File: config.mk
export PLATFORM = ihp-sg13g2
export DESIGN_NAME = text_console_flat
export DESIGN_NICKNAME = d
export VERILOG_FILES = /design/src/rtl/text_console_if.sv /design/src/rtl/text_console.sv /design/src/flat_wrapper.sv
export SDC_FILE = /design/constraint.sdc
export NUM_CORES = 1
export LEC_CHECK = 0
export ABC_AREA = 1
export BUFFER_PORTS_ARGS = -buffer_cell sg13g2_buf_4
export CORE_MARGIN = 22
export CORE_UTILIZATION = 58
export DETAILED_ROUTE_END_ITERATION = 10
export PLACE_DENSITY = 0.83
export SYNTH_ARGS = -nofsm -noshare
export SYNTH_HDL_FRONTEND = slang
export SYNTH_SLANG_ARGS = --single-unit
File: constraint.sdc
create_clock -name iClk -period 3.2 [get_ports iClk]
set_clock_uncertainty 0.15 [all_clocks]
set_input_delay 0.48 -clock iClk [delete_from_list [all_inputs] [get_ports iClk]]
set_output_delay 0.48 -clock iClk [all_outputs]
set_load 0.05 [all_outputs]
File: src/rtl/text_console_if.sv
// Byte-stream and frame-buffer port bundle for text_console.
// The slave modport is the console side; the master is the producer plus frame buffer.
interface text_console_if;
   logic        iValid;
   logic [7:0]  iChar;
   logic        oReady;
   logic        oWriteEn;
   logic [31:0] oWAddr;
   logic [31:0] oWData;
   logic [31:0] oRAddr;
   logic [31:0] iRData;
   logic [6:0]  oCursorX;
   logic [4:0]  oCursorY;

   modport slave (
      input  iValid, iChar, iRData,
      output oReady, oWriteEn, oWAddr, oWData, oRAddr, oCursorX, oCursorY
   );

   modport master (
      output iValid, iChar, iRData,
      input  oReady, oWriteEn, oWAddr, oWData, oRAddr, oCursorX, oCursorY
   );
endinterface

File: src/rtl/text_console.sv
// Character-stream front end for an 80x30 text frame buffer: cursor tracking, scroll and clear.
// Optional macro CONSOLE_CLEAR_ON_RESET_EN: clear the whole screen on reset release.
//
// state     | meaning
// IDLE      | ready for a byte
// PUT       | one busy cycle after an accepted byte (carries the character write, if any)
// SCROLL    | copy rows 1..ROWS-1 up one row, one word per cycle
// CLEAR_ROW | blank the last row
// CLEAR_ALL | blank the whole screen, then home the cursor
module text_console #(
   parameter int          COLS = 80,
   parameter int          ROWS = 30,
   parameter logic [23:0] ATTR = 24'hFFFFFF
) (
   input logic           iClk,
   input logic           iRst,
   text_console_if.slave bus
);
   typedef enum logic [2:0] {IDLE, PUT, SCROLL, CLEAR_ROW, CLEAR_ALL} state_t;

   localparam logic [31:0] L_COLS  = 32'(COLS);
   localparam logic [31:0] L_TOTAL = 32'(COLS * ROWS);
   localparam logic [31:0] L_KEEP  = 32'(COLS * (ROWS - 1));
   localparam logic [6:0]  L_XMAX  = 7'(COLS - 1);
   localparam logic [4:0]  L_YMAX  = 5'(ROWS - 1);
   localparam logic [31:0] L_SPACE = {ATTR, 8'h20};

   state_t      r_state;
   logic [6:0]  r_x;
   logic [4:0]  r_y;
   logic        r_we;
   logic        r_scroll;
   logic [31:0] r_waddr;
   logic [31:0] r_wdata;
   logic [31:0] r_raddr;
   logic [31:0] r_cnt;

   logic [31:0] w_cur_addr;
   logic [7:0]  w_ch;
   logic        w_print;

   assign w_ch       = bus.iChar;
   assign w_cur_addr = 32'(r_y) * L_COLS + 32'(r_x);
   assign w_print    = (w_ch >= 8'h20) && (w_ch <= 8'h7E);

   always_ff @(posedge iClk) begin
      if (iRst) begin
         r_x      <= '0;
         r_y      <= '0;
         r_we     <= 1'b0;
         r_scroll <= 1'b0;
         r_waddr  <= '0;
         r_wdata  <= '0;
         r_raddr  <= '0;
         r_cnt    <= '0;
`ifdef CONSOLE_CLEAR_ON_RESET_EN
         r_state  <= CLEAR_ALL;
`else
         r_state  <= IDLE;
`endif
      end else begin
         case (r_state)
            IDLE: begin
               r_we <= 1'b0;
               if (bus.iValid) begin
                  r_state  <= PUT;
                  r_scroll <= 1'b0;
                  if (w_print) begin
                     r_we    <= 1'b1;
                     r_waddr <= w_cur_addr;
                     r_wdata <= {ATTR, w_ch};
                     if (r_x == L_XMAX) begin
                        r_x <= '0;
                        if (r_y == L_YMAX) r_scroll <= 1'b1;
                        else               r_y      <= r_y + 5'd1;
                     end else begin
                        r_x <= r_x + 7'd1;
                     end
                  end else begin
                     case (w_ch)
                        8'h0A: begin
                           r_x <= '0;
                           // Newline on the last row skips PUT so the scroll is exactly COLS*ROWS cycles
                           if (r_y == L_YMAX) begin
                              r_state <= SCROLL;
                              r_we    <= 1'b1;
                              r_waddr <= '0;
                              r_raddr <= L_COLS;
                              r_cnt   <= L_KEEP - 32'd1;
                           end else begin
                              r_y <= r_y + 5'd1;
                           end
                        end
                        8'h0D: r_x <= '0;
                        8'h08: begin
                           if (r_x != '0) begin
                              r_x     <= r_x - 7'd1;
                              r_we    <= 1'b1;
                              r_waddr <= w_cur_addr - 32'd1;
                              r_wdata <= L_SPACE;
                           end
                        end
                        8'h0C: begin
                           r_state <= CLEAR_ALL;
                           r_we    <= 1'b1;
                           r_waddr <= '0;
                           r_wdata <= L_SPACE;
                           r_cnt   <= L_TOTAL - 32'd1;
                        end
                        default: ;
                     endcase
                  end
               end
            end
            PUT: begin
               if (r_scroll) begin
                  r_state <= SCROLL;
                  r_we    <= 1'b1;
                  r_waddr <= '0;
                  r_raddr <= L_COLS;
                  r_cnt   <= L_KEEP - 32'd1;
               end else begin
                  r_state <= IDLE;
                  r_we    <= 1'b0;
               end
            end
            SCROLL: begin
               if (r_cnt == '0) begin
                  r_state <= CLEAR_ROW;
                  r_waddr <= L_KEEP;
                  r_wdata <= L_SPACE;
                  r_cnt   <= L_COLS - 32'd1;
               end else begin
                  r_waddr <= r_waddr + 32'd1;
                  r_raddr <= r_raddr + 32'd1;
                  r_cnt   <= r_cnt - 32'd1;
               end
            end
            CLEAR_ROW: begin
               if (r_cnt == '0) begin
                  r_state <= IDLE;
                  r_we    <= 1'b0;
               end else begin
                  r_waddr <= r_waddr + 32'd1;
                  r_cnt   <= r_cnt - 32'd1;
               end
            end
            CLEAR_ALL: begin
               // Entered from reset the strobe is still low, so the sweep starts one cycle later
               if (!r_we) begin
                  r_we    <= 1'b1;
                  r_waddr <= '0;
                  r_wdata <= L_SPACE;
                  r_cnt   <= L_TOTAL - 32'd1;
               end else if (r_cnt == '0) begin
                  r_state <= IDLE;
                  r_we    <= 1'b0;
                  r_x     <= '0;
                  r_y     <= '0;
               end else begin
                  r_waddr <= r_waddr + 32'd1;
                  r_cnt   <= r_cnt - 32'd1;
               end
            end
            default: begin
               r_state <= IDLE;
               r_we    <= 1'b0;
            end
         endcase
      end
   end

   assign bus.oReady   = (r_state == IDLE) && !iRst;
   assign bus.oWriteEn = r_we;
   assign bus.oWAddr   = r_waddr;
   assign bus.oWData   = (r_state == SCROLL) ? bus.iRData : r_wdata;
   assign bus.oRAddr   = r_raddr;
   assign bus.oCursorX = r_x;
   assign bus.oCursorY = r_y;
endmodule

File: src/flat_wrapper.sv
// flat-port wrapper written by rule: the top's interface ports become plain ports
module text_console_flat 
#(
   parameter int          COLS = 80,
   parameter int          ROWS = 30,
   parameter logic [23:0] ATTR = 24'hFFFFFF
)
  (iClk, iRst, bus_iValid, bus_iChar, bus_iRData, bus_oReady, bus_oWriteEn, bus_oWAddr, bus_oWData, bus_oRAddr, bus_oCursorX, bus_oCursorY);
  text_console_if bus_i ();
  input logic iClk;
  input logic iRst;
  input wire logic [$bits(bus_i.iValid)-1:0] bus_iValid;
  input wire logic [$bits(bus_i.iChar)-1:0] bus_iChar;
  input wire logic [$bits(bus_i.iRData)-1:0] bus_iRData;
  output wire logic [$bits(bus_i.oReady)-1:0] bus_oReady;
  output wire logic [$bits(bus_i.oWriteEn)-1:0] bus_oWriteEn;
  output wire logic [$bits(bus_i.oWAddr)-1:0] bus_oWAddr;
  output wire logic [$bits(bus_i.oWData)-1:0] bus_oWData;
  output wire logic [$bits(bus_i.oRAddr)-1:0] bus_oRAddr;
  output wire logic [$bits(bus_i.oCursorX)-1:0] bus_oCursorX;
  output wire logic [$bits(bus_i.oCursorY)-1:0] bus_oCursorY;
  assign bus_i.iValid = bus_iValid;
  assign bus_i.iChar = bus_iChar;
  assign bus_i.iRData = bus_iRData;
  assign bus_oReady = bus_i.oReady;
  assign bus_oWriteEn = bus_i.oWriteEn;
  assign bus_oWAddr = bus_i.oWAddr;
  assign bus_oWData = bus_i.oWData;
  assign bus_oRAddr = bus_i.oRAddr;
  assign bus_oCursorX = bus_i.oCursorX;
  assign bus_oCursorY = bus_i.oCursorY;
  text_console #(.COLS(COLS), .ROWS(ROWS), .ATTR(ATTR)) u_core (.iClk(iClk), .iRst(iRst), .bus(bus_i));
endmodule
==> results of run 1 <==
-- cell usage after synthesis, types with 15 or more instances --
| library cell | n | area [um2] |
|---|---|---|
| a21oi_1 | 117 | 1060 |
| a221oi_1 | 15 | 218 |
| buf_1 | 36 | 261 |
| dfrbpq_1 | 121 | 5930 |
| inv_1 | 178 | 969 |
| nand2_1 | 163 | 1180 |
| nand2b_1 | 22 | 200 |
| nand3_1 | 52 | 472 |
| nand4_1 | 16 | 174 |
| nor2_1 | 123 | 893 |
| nor2b_1 | 25 | 227 |
| nor3_1 | 71 | 644 |
| o21ai_1 | 102 | 925 |
| xnor2_1 | 20 | 290 |
-- registers in the layout, indices dropped and copies added (netlist names) --
| signal | flops |
|---|---|
| u_core.r_wdata | 8 |
| u_core.bus.oRAddr | 32 |
| u_core.r_cnt | 32 |
| u_core.bus.oCursorY | 5 |
| u_core.r_state | 3 |
| u_core.bus.oWriteEn | 1 |
| u_core.bus.oCursorX | 7 |
| u_core.bus.oWAddr | 32 |
| u_core.r_scroll | 1 |
-- layout by cell type, fill, tap and decap left out, drive strengths merged, types with 25 or more instances in the layout --
| master | synthesis | final |
|---|---|---|
| nor2b | 25 | 25 |
| a21oi | 118 | 118 |
| buf | 49 | 274 |
| o21ai | 102 | 102 |
| nand2 | 166 | 166 |
| dfrbpq | 121 | 121 |
| nor3 | 77 | 77 |
| tiehi | 1 | 121 |
| nor2 | 127 | 127 |
| inv | 185 | 192 |
| nand3 | 52 | 52 |
-- worst register-to-register path: stages, from the launching register on --
cell      delay [ns]
dfrbpq_1        0.22
nand2_1         0.09
nor2b_1         0.09
nand2_1         0.10
nor2b_2         0.10
nand4_1         0.14
nor2_1          0.09
nand4_1         0.14
nor2b_1         0.11
nand3_1         0.15
nor3_2          0.13
inv_1           0.07
nor2_1          0.08
nand3_1         0.14
nor3_2          0.14
nand3_1         0.19
nor3_2          0.13
nand3_1         0.17
nor3_2          0.15
nand2_1         0.10
nor2_1          0.13
nand2_1         0.09
nor2b_1         0.08
-- final timing paths --
check                       start                    end  slack [ns]  depth (start not counted)
min reg2reg     u_core.r_wdata[5]      u_core.r_wdata[5]        0.14                          2
max reg2reg  u_core.bus.oRAddr[0]  u_core.bus.oRAddr[31]         0.1                         22
min                          iRst       u_core.r_cnt[15]        0.12                          2
max          u_core.bus.oRAddr[0]  u_core.bus.oRAddr[31]         0.1                         22
-- metal layers --
layer | track usage [%] | wire length (um)
Metal2 | 28.0 | 17300
Metal3 | 17.5 | 15100
Metal4 | 0.140 | 1650
Metal5 | 0 | 63
-- power groups by stage --
stage	clock (mW)	combinational, mW	sequential [mW]
floorplan	0	2.59	2.85
global placement	0	3.64	2.73
detailed placement	0	3.71	2.74
CTS	2.10	3.73	2.73
global route	2.19	4.14	2.76
finish	2.09	3.80	2.73
-- through the flow --
step           TNS [ns]  setup slack (ns)  std cells  hold slack [ns]
6_report              0            0.0976       1491            0.122
3_5_place_dp    -0.0415           -0.0415       1429            0.132
2_1_floorplan         0             0.310       1259            0.108
3_3_place_gp          0            0.0653       1429            0.123
5_1_grt          -0.131            -0.120       1491            0.126
4_1_cts               0            0.0389       1486            0.109
-- layout make-up --
type	instances	area [um2]	share of cell area (%)
Inverter	185	1040	5.43
Tie cell	121	878	4.58
Sequential cell	121	5930	30.9
Clock inverter	7	38.1	0.199
Timing Repair Buffer	225	2750	14.3
Clock buffer	49	1500	7.84
Multi-Input combinational cell	783	7050	36.7
-- kinds of logic after synthesis --
| logic type | synth area share [%] |
|---|---|
| flops | 41.0 |
| other cells | 0.0502 |
| buf+inv | 10.5 |
| compound gates | 16.2 |
| xor+xnor | 2.91 |
| simple gates | 29.1 |
| mux | 0.251 |
-- what timing repair did --
item | CTS | global route
endpoints found under the setup margin | 1 | 37
pin swaps | 1 | 5
gates resized for setup | 1 | 6
setup buffers | 1 | 5
==> impl_metrics.env, run 1 <==
export IMPL_cts_tree="built"
export IMPL_grt_pass1_vias=8231
export IMPL_cts_made_buffers=49
export IMPL_violations="fanout limit"
export IMPL_insertedDiodeCount=0
export IMPL_synthFlopType="dfrbpq_1"
export IMPL_p_int_mw=5.28
export IMPL_switching_share_pct=38.7
export IMPL_nWellTaps=0
export IMPL_io_pin_count=153
export IMPL_final_area_mm2=0.0192
export IMPL_cts_root_buf="buf_8"
export IMPL_initial_utilization_pct=59.3
export IMPL_antenna_found_initial=0
export IMPL_grt_pass1_wl_um=54100
export IMPL_outcome="finished, violations left"
export IMPL_fmax_ghz=0.322
export IMPL_p_seq_share_pct=31.7
export IMPL_postLayoutCoreUtil_pct=78.6
export IMPL_overflow=0
export IMPL_clkSinkCount=121
export IMPL_p_leak_nw=460
export IMPL_irDropWorstVdd_mv=10.7
export IMPL_worst_pin_slew_ns=0.426
export IMPL_drv_slew=0
export IMPL_synthCells=1139
export IMPL_ys_ff_latch=121
export IMPL_maxSlewHeadroom_pct=83.0
export IMPL_cp_data_required_time_ns=3.31
export IMPL_clk_path_buf_depth=3
export IMPL_fill_cells=1077
export IMPL_path_buf_inv=1
export IMPL_power_per_cell_area_mw_per_mm2=450
export IMPL_finalCriticalPeriod_ns=3.10
export IMPL_crit_path_max_fanout=4
export IMPL_ant_nets=0
export IMPL_crit_arrival_ns=3.21
export IMPL_finalHoldViolations=0
export IMPL_cpLargestDelayFamily="simple AND/OR/NAND/NOR gates"
export IMPL_p_clk_share_pct=24.3
export IMPL_setup_viol=0
export IMPL_clock_latency_ns=0.38
export IMPL_core_area_mm2=0.0244
export IMPL_grt_max_degree=17
export IMPL_drv_fanout=1
export IMPL_cpMaxStageDelayCell="dfrbpq_1"
export IMPL_clk_pin_slew_ns=0.02
export IMPL_layout_drive_gt1_share_pct=15.6
export IMPL_vias_per_cell=5.73
export IMPL_ys_seq_area_share_pct=41.0
export IMPL_synth_avg_cell_area_um2=12.7
export IMPL_hold_class="primary input to register"
export IMPL_firstDrtPassIters=5
export IMPL_cp_start_kind="register"
export IMPL_netlist_area_mm2=0.0145
export IMPL_critPathKind="register to register"
export IMPL_fp_dieH_um=202
export IMPL_synth_cell_types=34
export IMPL_cpPeakStageDelay_ns=0.22
export IMPL_p_sw_mw=3.34
export IMPL_final_net_count=1529
export IMPL_wirelength_um=34100
export IMPL_grtUsageTotal_pct=11.1
export IMPL_port_buffers=152
export IMPL_htreeDepth=5
export IMPL_die_area_mm2=0.0408
export IMPL_rsz0062_at_grt="yes"
export IMPL_vias=8547
export IMPL_hpwl_um=26500
export IMPL_initialDrtViolationCount=598
export IMPL_post_drt_wl_per_cell_um=22.9
export IMPL_fp_dieW_um=202
export IMPL_crit_chain="nand2_1, nor2b_1, nand2_1, nor2b_2, nand4_1, nor2_1, nand4_1, nor2b_1, nand3_1, nor3_2, inv_1, nor2_1, nand3_1, nor3_2, nand3_1, nor3_2, nand3_1, nor3_2, nand2_1, nor2_1, nand2_1, nor2b_1"
export IMPL_area_delta_synth_final_pct=32.7
export IMPL_postCtsHoldBufs=0
export IMPL_ys_warn_count=1
export IMPL_power_frac_comb_pct=44.1
export IMPL_dpl_cell_area_mm2=0.0175
export IMPL_worstSetupEndpointType="register"
export IMPL_rows=41
export IMPL_finalCritPeriodShare_pct=96.9
export IMPL_drc=0
export IMPL_gp_congestion=0.620
export IMPL_max_cap_violations=0
export IMPL_finalPower_mw=8.63
Note: power is estimated with default switching activity, not from simulation.
==> run 2, diff against run 1 <==
Settings changed: PLACE_DENSITY 0.83 to not set, PLACE_DENSITY_LB_ADDON set to 0.15.
==> impl_metrics.env, run 2 (same netlist as run 1, synthesis figures left out) <==
export IMPL_dpl_cell_area_mm2=0.0176
export IMPL_cp_start_kind="register"
export IMPL_fp_dieH_um=202
export IMPL_clkSinkCount=121
export IMPL_reg2reg_from="u_core.bus.oRAddr[0]"
export IMPL_wirelength_um=33500
export IMPL_setup_ws_ns=0.144
export IMPL_final_net_count=1527
export IMPL_min_from="iRst"
export IMPL_power_per_cell_area_mw_per_mm2=450
export IMPL_fp_dieW_um=202
export IMPL_clk_pin_slew_ns=0.02
export IMPL_holdPathStages=2
export IMPL_violations="fanout limit"
export IMPL_vias_per_cell=5.73
export IMPL_cts_made_buffers=49
export IMPL_initial_utilization_pct=59.3
export IMPL_drc=0
export IMPL_ant_nets=0
export IMPL_grt_pass1_wl_um=53300
export IMPL_p_sw_mw=3.36
export IMPL_finalCritPeriodShare_pct=95.5
export IMPL_hpwl_um=26000
export IMPL_p_clk_share_pct=24.2
export IMPL_die_area_mm2=0.0408
export IMPL_hold_class="primary input to register"
export IMPL_area_delta_synth_final_pct=32.7
export IMPL_gp_congestion=0.609
export IMPL_core_area_mm2=0.0244
export IMPL_outcome="finished, violations left"
export IMPL_cts_tree="built"
export IMPL_min_to="u_core.bus.oWAddr[17]"
export IMPL_drv_fanout=1
export IMPL_power_frac_comb_pct=44.3
export IMPL_maxSlewHeadroom_pct=82.5
export IMPL_finalCriticalPeriod_ns=3.06
export IMPL_postCtsHoldBufs=0
export IMPL_worstSetupEndpointType="register"
export IMPL_final_area_mm2=0.0192
export IMPL_finalHoldViolations=0
export IMPL_vias=8537
export IMPL_grt_max_degree=17
export IMPL_crit_path_max_fanout=4
export IMPL_post_drt_wl_per_cell_um=22.5
export IMPL_setup_viol=0
export IMPL_p_seq_share_pct=31.5
export IMPL_crit_arrival_ns=3.16
export IMPL_reg2reg_slack_ns=0.14
export IMPL_grt_pass1_vias=8248
export IMPL_irDropWorstVdd_mv=9.31
export IMPL_rr_worst_depth=22
export IMPL_mostFrequentLayoutCell="inv_1"
export IMPL_port_buffers=152
export IMPL_io_pin_count=153
export IMPL_initialDrtViolationCount=610
export IMPL_drv_slew=0
export IMPL_rr_endpoint="u_core.bus.oRAddr[31]"
export IMPL_layout_common_cells="inv_1 (185), nand2_1 (163), buf_4 (153), nor2_1 (123)"
export IMPL_fmax_ghz=0.327
export IMPL_rows=41
export IMPL_setup_tns_ns=0
export IMPL_layout_drive_gt1_share_pct=15.7
export IMPL_cts_root_buf="buf_8"
export IMPL_nWellTaps=0
export IMPL_max_cap_violations=0
export IMPL_antenna_found_initial=0
export IMPL_cp_data_required_time_ns=3.30
export IMPL_pre_cts_ws_ns=0.0984
export IMPL_switching_share_pct=38.9
export IMPL_p_leak_nw=452
export IMPL_insertedDiodeCount=0
export IMPL_firstDrtPassIters=4
export IMPL_critPathKind="register to register"
export IMPL_fill_cells=1119
export IMPL_overflow=0
export IMPL_clk_path_buf_depth=3
export IMPL_clock_latency_ns=0.37
export IMPL_worst_pin_slew_ns=0.440
export IMPL_p_int_mw=5.27
export IMPL_holdWs_ns=0.125
export IMPL_grtUsageTotal_pct=10.8
export IMPL_htreeDepth=5
-- run 2: cell types whose count changed in the layout (fill, tap and decap cells not counted), sizes merged --
cell / change
buf: -2
-- run 2: power by group through the flow --
stage / Sequential, mW / Combinational (mW) / Clock, mW
final: 2.72 / 3.83 / 2.09
after global routing: 2.76 / 4.16 / 2.19
after CTS: 2.72 / 3.76 / 2.10
after detailed placement: 2.74 / 3.73 / 0
after global placement: 2.72 / 3.66 / 0
after floorplan: 2.85 / 2.59 / 0
-- run 2: what timing repair did --
action                                  in CTS  in global routing
pin swaps                                    0                  2
setup buffers                                0                  4
gates resized for setup                      1                  7
endpoints found under the setup margin       1                 18
-- run 2: worst max-delay path by stage --
| stage | from | to | slack [ns] | depth (start not counted) |
|---|---|---|---|---|
| after global routing | u_core.bus.oRAddr[0] | u_core.bus.oRAddr[31] | -0.19 | 22 |
| after floorplan | u_core.r_cnt[0] | u_core.bus.oRAddr[6] | 0.31 | 23 |
| after CTS | u_core.bus.oRAddr[0] | u_core.bus.oRAddr[31] | 0.05 | 22 |
| after global placement | u_core.bus.oRAddr[0] | u_core.bus.oRAddr[31] | 0.18 | 22 |
| after detailed placement | u_core.bus.oRAddr[0] | u_core.bus.oRAddr[31] | 0.1 | 22 |
| final | u_core.bus.oRAddr[0] | u_core.bus.oRAddr[31] | 0.14 | 22 |
-- run 2: area by class of cell --
type	count	area [um2]	area share (%)
repair buffers	223	2730	14.2
flip-flops and latches	121	5930	30.9
inverters	185	1040	5.43
clock buffers	49	1500	7.84
clock inverters	7	38.1	0.199
multi-input cells	783	7060	36.8
tie cells	121	878	4.58
-- run 2: worst max-delay path: stages, from the launching register on --
cell and delay, ns:
dfrbpq_1 0.21, nand2_1 0.10, nor2b_1 0.11, nand2_1 0.12, nor2b_2 0.10, nand4_1 0.13
nor2_1 0.08, nand4_1 0.14, nor2b_1 0.10, nand3_1 0.16, nor3_2 0.14, inv_1 0.08
nor2_1 0.09, nand3_1 0.12, nor3_2 0.12, nand3_1 0.19, nor3_2 0.16, nand3_1 0.16
nor3_2 0.13, nand2_1 0.10, nor2_1 0.11, nand2_1 0.06, nor2b_1 0.07
-- run 2: per-stage QoR --
step           instances  total power [mW]  util (%)
4_1_cts             1485              8.58      78.3
3_3_place_gp        1429              6.38      71.9
3_5_place_dp        1429              6.47      71.9
6_report            1489              8.64      78.6
2_1_floorplan       1259              5.44         -
5_1_grt             1489              9.10      78.6
-- run 2: layer usage --
metal	global-route usage, %	up-vias	routed length, um
Metal4	0.107	0	1730
Metal1	-	4395	-
Metal5	0	-	0
Metal2	27.2	3827	16900
Metal3	17.2	315	14800
==> run 3, diff against run 2 <==
Settings changed: ABC_CLOCK_PERIOD_IN_PS set to 3200, REMOVE_ABC_BUFFERS set to 1, SETUP_SLACK_MARGIN set to 0.15.
==> impl_metrics.env, run 3 (same netlist as run 1, synthesis figures left out) <==
export IMPL_initial_utilization_pct=59.3
export IMPL_post_drt_wl_per_cell_um=23.2
export IMPL_grtUsageTotal_pct=10.6
export IMPL_overflow=0
export IMPL_finalCriticalPeriod_ns=3.31
export IMPL_pre_cts_ws_ns=0.162
export IMPL_drv_fanout=1
export IMPL_grt_pass1_wl_um=51800
export IMPL_route_metal3_wl_um=14000
export IMPL_io_pin_count=153
export IMPL_clk_pin_slew_ns=0.03
export IMPL_vias_per_cell=5.81
export IMPL_postCtsHoldBufs=0
export IMPL_initialDrtViolationCount=603
export IMPL_area_delta_synth_final_pct=35.6
export IMPL_worstSetupEndpointType="register"
export IMPL_final_net_count=1580
export IMPL_power_per_cell_area_mw_per_mm2=472
export IMPL_min_to="u_core.r_cnt[31]"
export IMPL_hpwl_um=25400
export IMPL_clk_path_buf_depth=3
export IMPL_rows=41
export IMPL_critPathKind="register to register"
export IMPL_clkSinkCount=121
export IMPL_gp_congestion=0.545
export IMPL_ant_nets=0
export IMPL_p_int_mw=5.55
export IMPL_path_depth=32
export IMPL_reg2reg_slack_ns=-0.11
export IMPL_rr_worst_depth=32
export IMPL_p_seq_share_pct=29.5
export IMPL_cp_start_kind="register"
export IMPL_wl_metal2_um=18700
export IMPL_switching_share_pct=40.0
export IMPL_firstDrtPassIters=5
export IMPL_port_buffers=152
export IMPL_wirelength_um=35800
export IMPL_vias=8965
export IMPL_crit_arrival_ns=3.40
export IMPL_maxSlewHeadroom_pct=81.5
export IMPL_holdWs_ns=0.134
export IMPL_violations="fanout limit, setup timing"
export IMPL_grt_max_degree=17
export IMPL_rr_endpoint="u_core.r_cnt[11]"
export IMPL_crit_path_max_fanout=4
export IMPL_cpPeakStageDelay_ns=0.27
export IMPL_cpMaxStageDelayCell="nand4_1"
export IMPL_holdPathStages=2
export IMPL_die_area_mm2=0.0408
export IMPL_irDropWorstVdd_mv=8.43
export IMPL_antenna_found_initial=0
export IMPL_timing_critical_path_mode_cell="buf_1"
export IMPL_max_cap_violations=0
export IMPL_rsz0062_at_grt="yes"
export IMPL_reg2reg_from="u_core.r_cnt[1]"
export IMPL_fmax_ghz=0.302
export IMPL_cpLargestDelayFamily="buffers and inverters"
export IMPL_setup_ws_ns=-0.113
export IMPL_final_area_mm2=0.0196
export IMPL_htreeDepth=5
export IMPL_grt_pass1_vias=8158
export IMPL_path_buf_inv=24
export IMPL_cts_root_buf="buf_8"
export IMPL_fp_dieH_um=202
export IMPL_p_clk_share_pct=22.6
export IMPL_p_leak_nw=445
export IMPL_mostFrequentLayoutCell="inv_1"
export IMPL_min_from="u_core.r_cnt[31]"
export IMPL_drv_slew=0
export IMPL_nWellTaps=0
export IMPL_core_area_mm2=0.0244
export IMPL_fp_dieW_um=202
export IMPL_clock_latency_ns=0.37
export IMPL_metal4_length_um=3100
export IMPL_cp_data_required_time_ns=3.29
export IMPL_cts_made_buffers=49
export IMPL_worst_pin_slew_ns=0.464
export IMPL_insertedDiodeCount=0
export IMPL_setup_tns_ns=-0.255
export IMPL_finalHoldViolations=0
export IMPL_power_frac_comb_pct=47.8
export IMPL_outcome="finished, violations left"
export IMPL_finalCritPeriodShare_pct=104
export IMPL_p_sw_mw=3.69
export IMPL_layout_common_cells="inv_1 (183), nand2_1 (161), buf_4 (152), tiehi (121), nor2_1 (120)"
export IMPL_hold_class="register to register"
export IMPL_dpl_cell_area_mm2=0.0175
export IMPL_drc=0
export IMPL_cts_tree="built"
export IMPL_layout_drive_gt1_share_pct=16.0
export IMPL_setup_viol=3
export IMPL_postLayoutCoreUtil_pct=80.3
## run 3: cell types whose count changed in the layout (fill, tap and decap cells not counted), sizes merged
cell / before / now
buf: 272 / 325
## run 3: worst min-delay path, delay by kind of cell, from the launching register on
kind / cells / cell delay [ns]
AND/OR/NAND/NOR: 1 / 0.04
buffers and inverters: 1 / 0.04
flip-flops: 1 / 0.17
## run 3: worst max path at each step
stage | start | end | slack, ns
after floorplan | u_core.r_cnt[0] | u_core.bus.oRAddr[11] | -0.23
after global placement | u_core.bus.oRAddr[0] | u_core.bus.oRAddr[31] | 0.23
after detailed placement | u_core.bus.oRAddr[0] | u_core.bus.oRAddr[31] | 0.16
after CTS | u_core.bus.oRAddr[1] | u_core.bus.oRAddr[31] | 0.18
after global routing | u_core.r_cnt[1] | u_core.r_cnt[10] | -0.13
final | u_core.r_cnt[1] | u_core.r_cnt[11] | -0.11
## run 3: routing by layer
metal   part of all wire [%]  global-route usage (%)
Metal2                    52                    28.0
Metal3                    39                    15.6
Metal4                   8.7                   0.193
Metal5                 0.084                       0
## run 3: power by group through the flow
| stage | sequential (mW) | clock, mW | combinational (mW) |
|---|---|---|---|
| floorplan | 2.86 | 0 | 2.32 |
| global placement | 2.72 | 0 | 3.63 |
| detailed placement | 2.73 | 0 | 3.71 |
| CTS | 2.72 | 2.10 | 3.76 |
| global route | 2.76 | 2.18 | 4.75 |
| finish | 2.73 | 2.09 | 4.42 |
## run 3: through the flow
step	total power, mW	instances
2_1_floorplan	5.19	1210
3_3_place_gp	6.35	1425
3_5_place_dp	6.44	1425
4_1_cts	8.57	1482
5_1_grt	9.68	1542
6_report	9.24	1542
## run 3: layout make-up
type | count | area [um2]
multi-input cells | 783 | 7090
flip-flops and latches | 121 | 5930
fillers | 1009 | 4800
repair buffers | 276 | 3120
clock buffers | 49 | 1500
inverters | 185 | 1050
tie cells | 121 | 878
clock inverters | 7 | 38.1
## run 3: repair_timing
item / CTS / global route
gates resized for setup: 0 / 21
cloned: 0 / 0
pin swaps: 0 / 12
setup endpoints to repair: 1 / 86
setup buffers: 1 / 60
hold endpoints to repair: 0 / 0
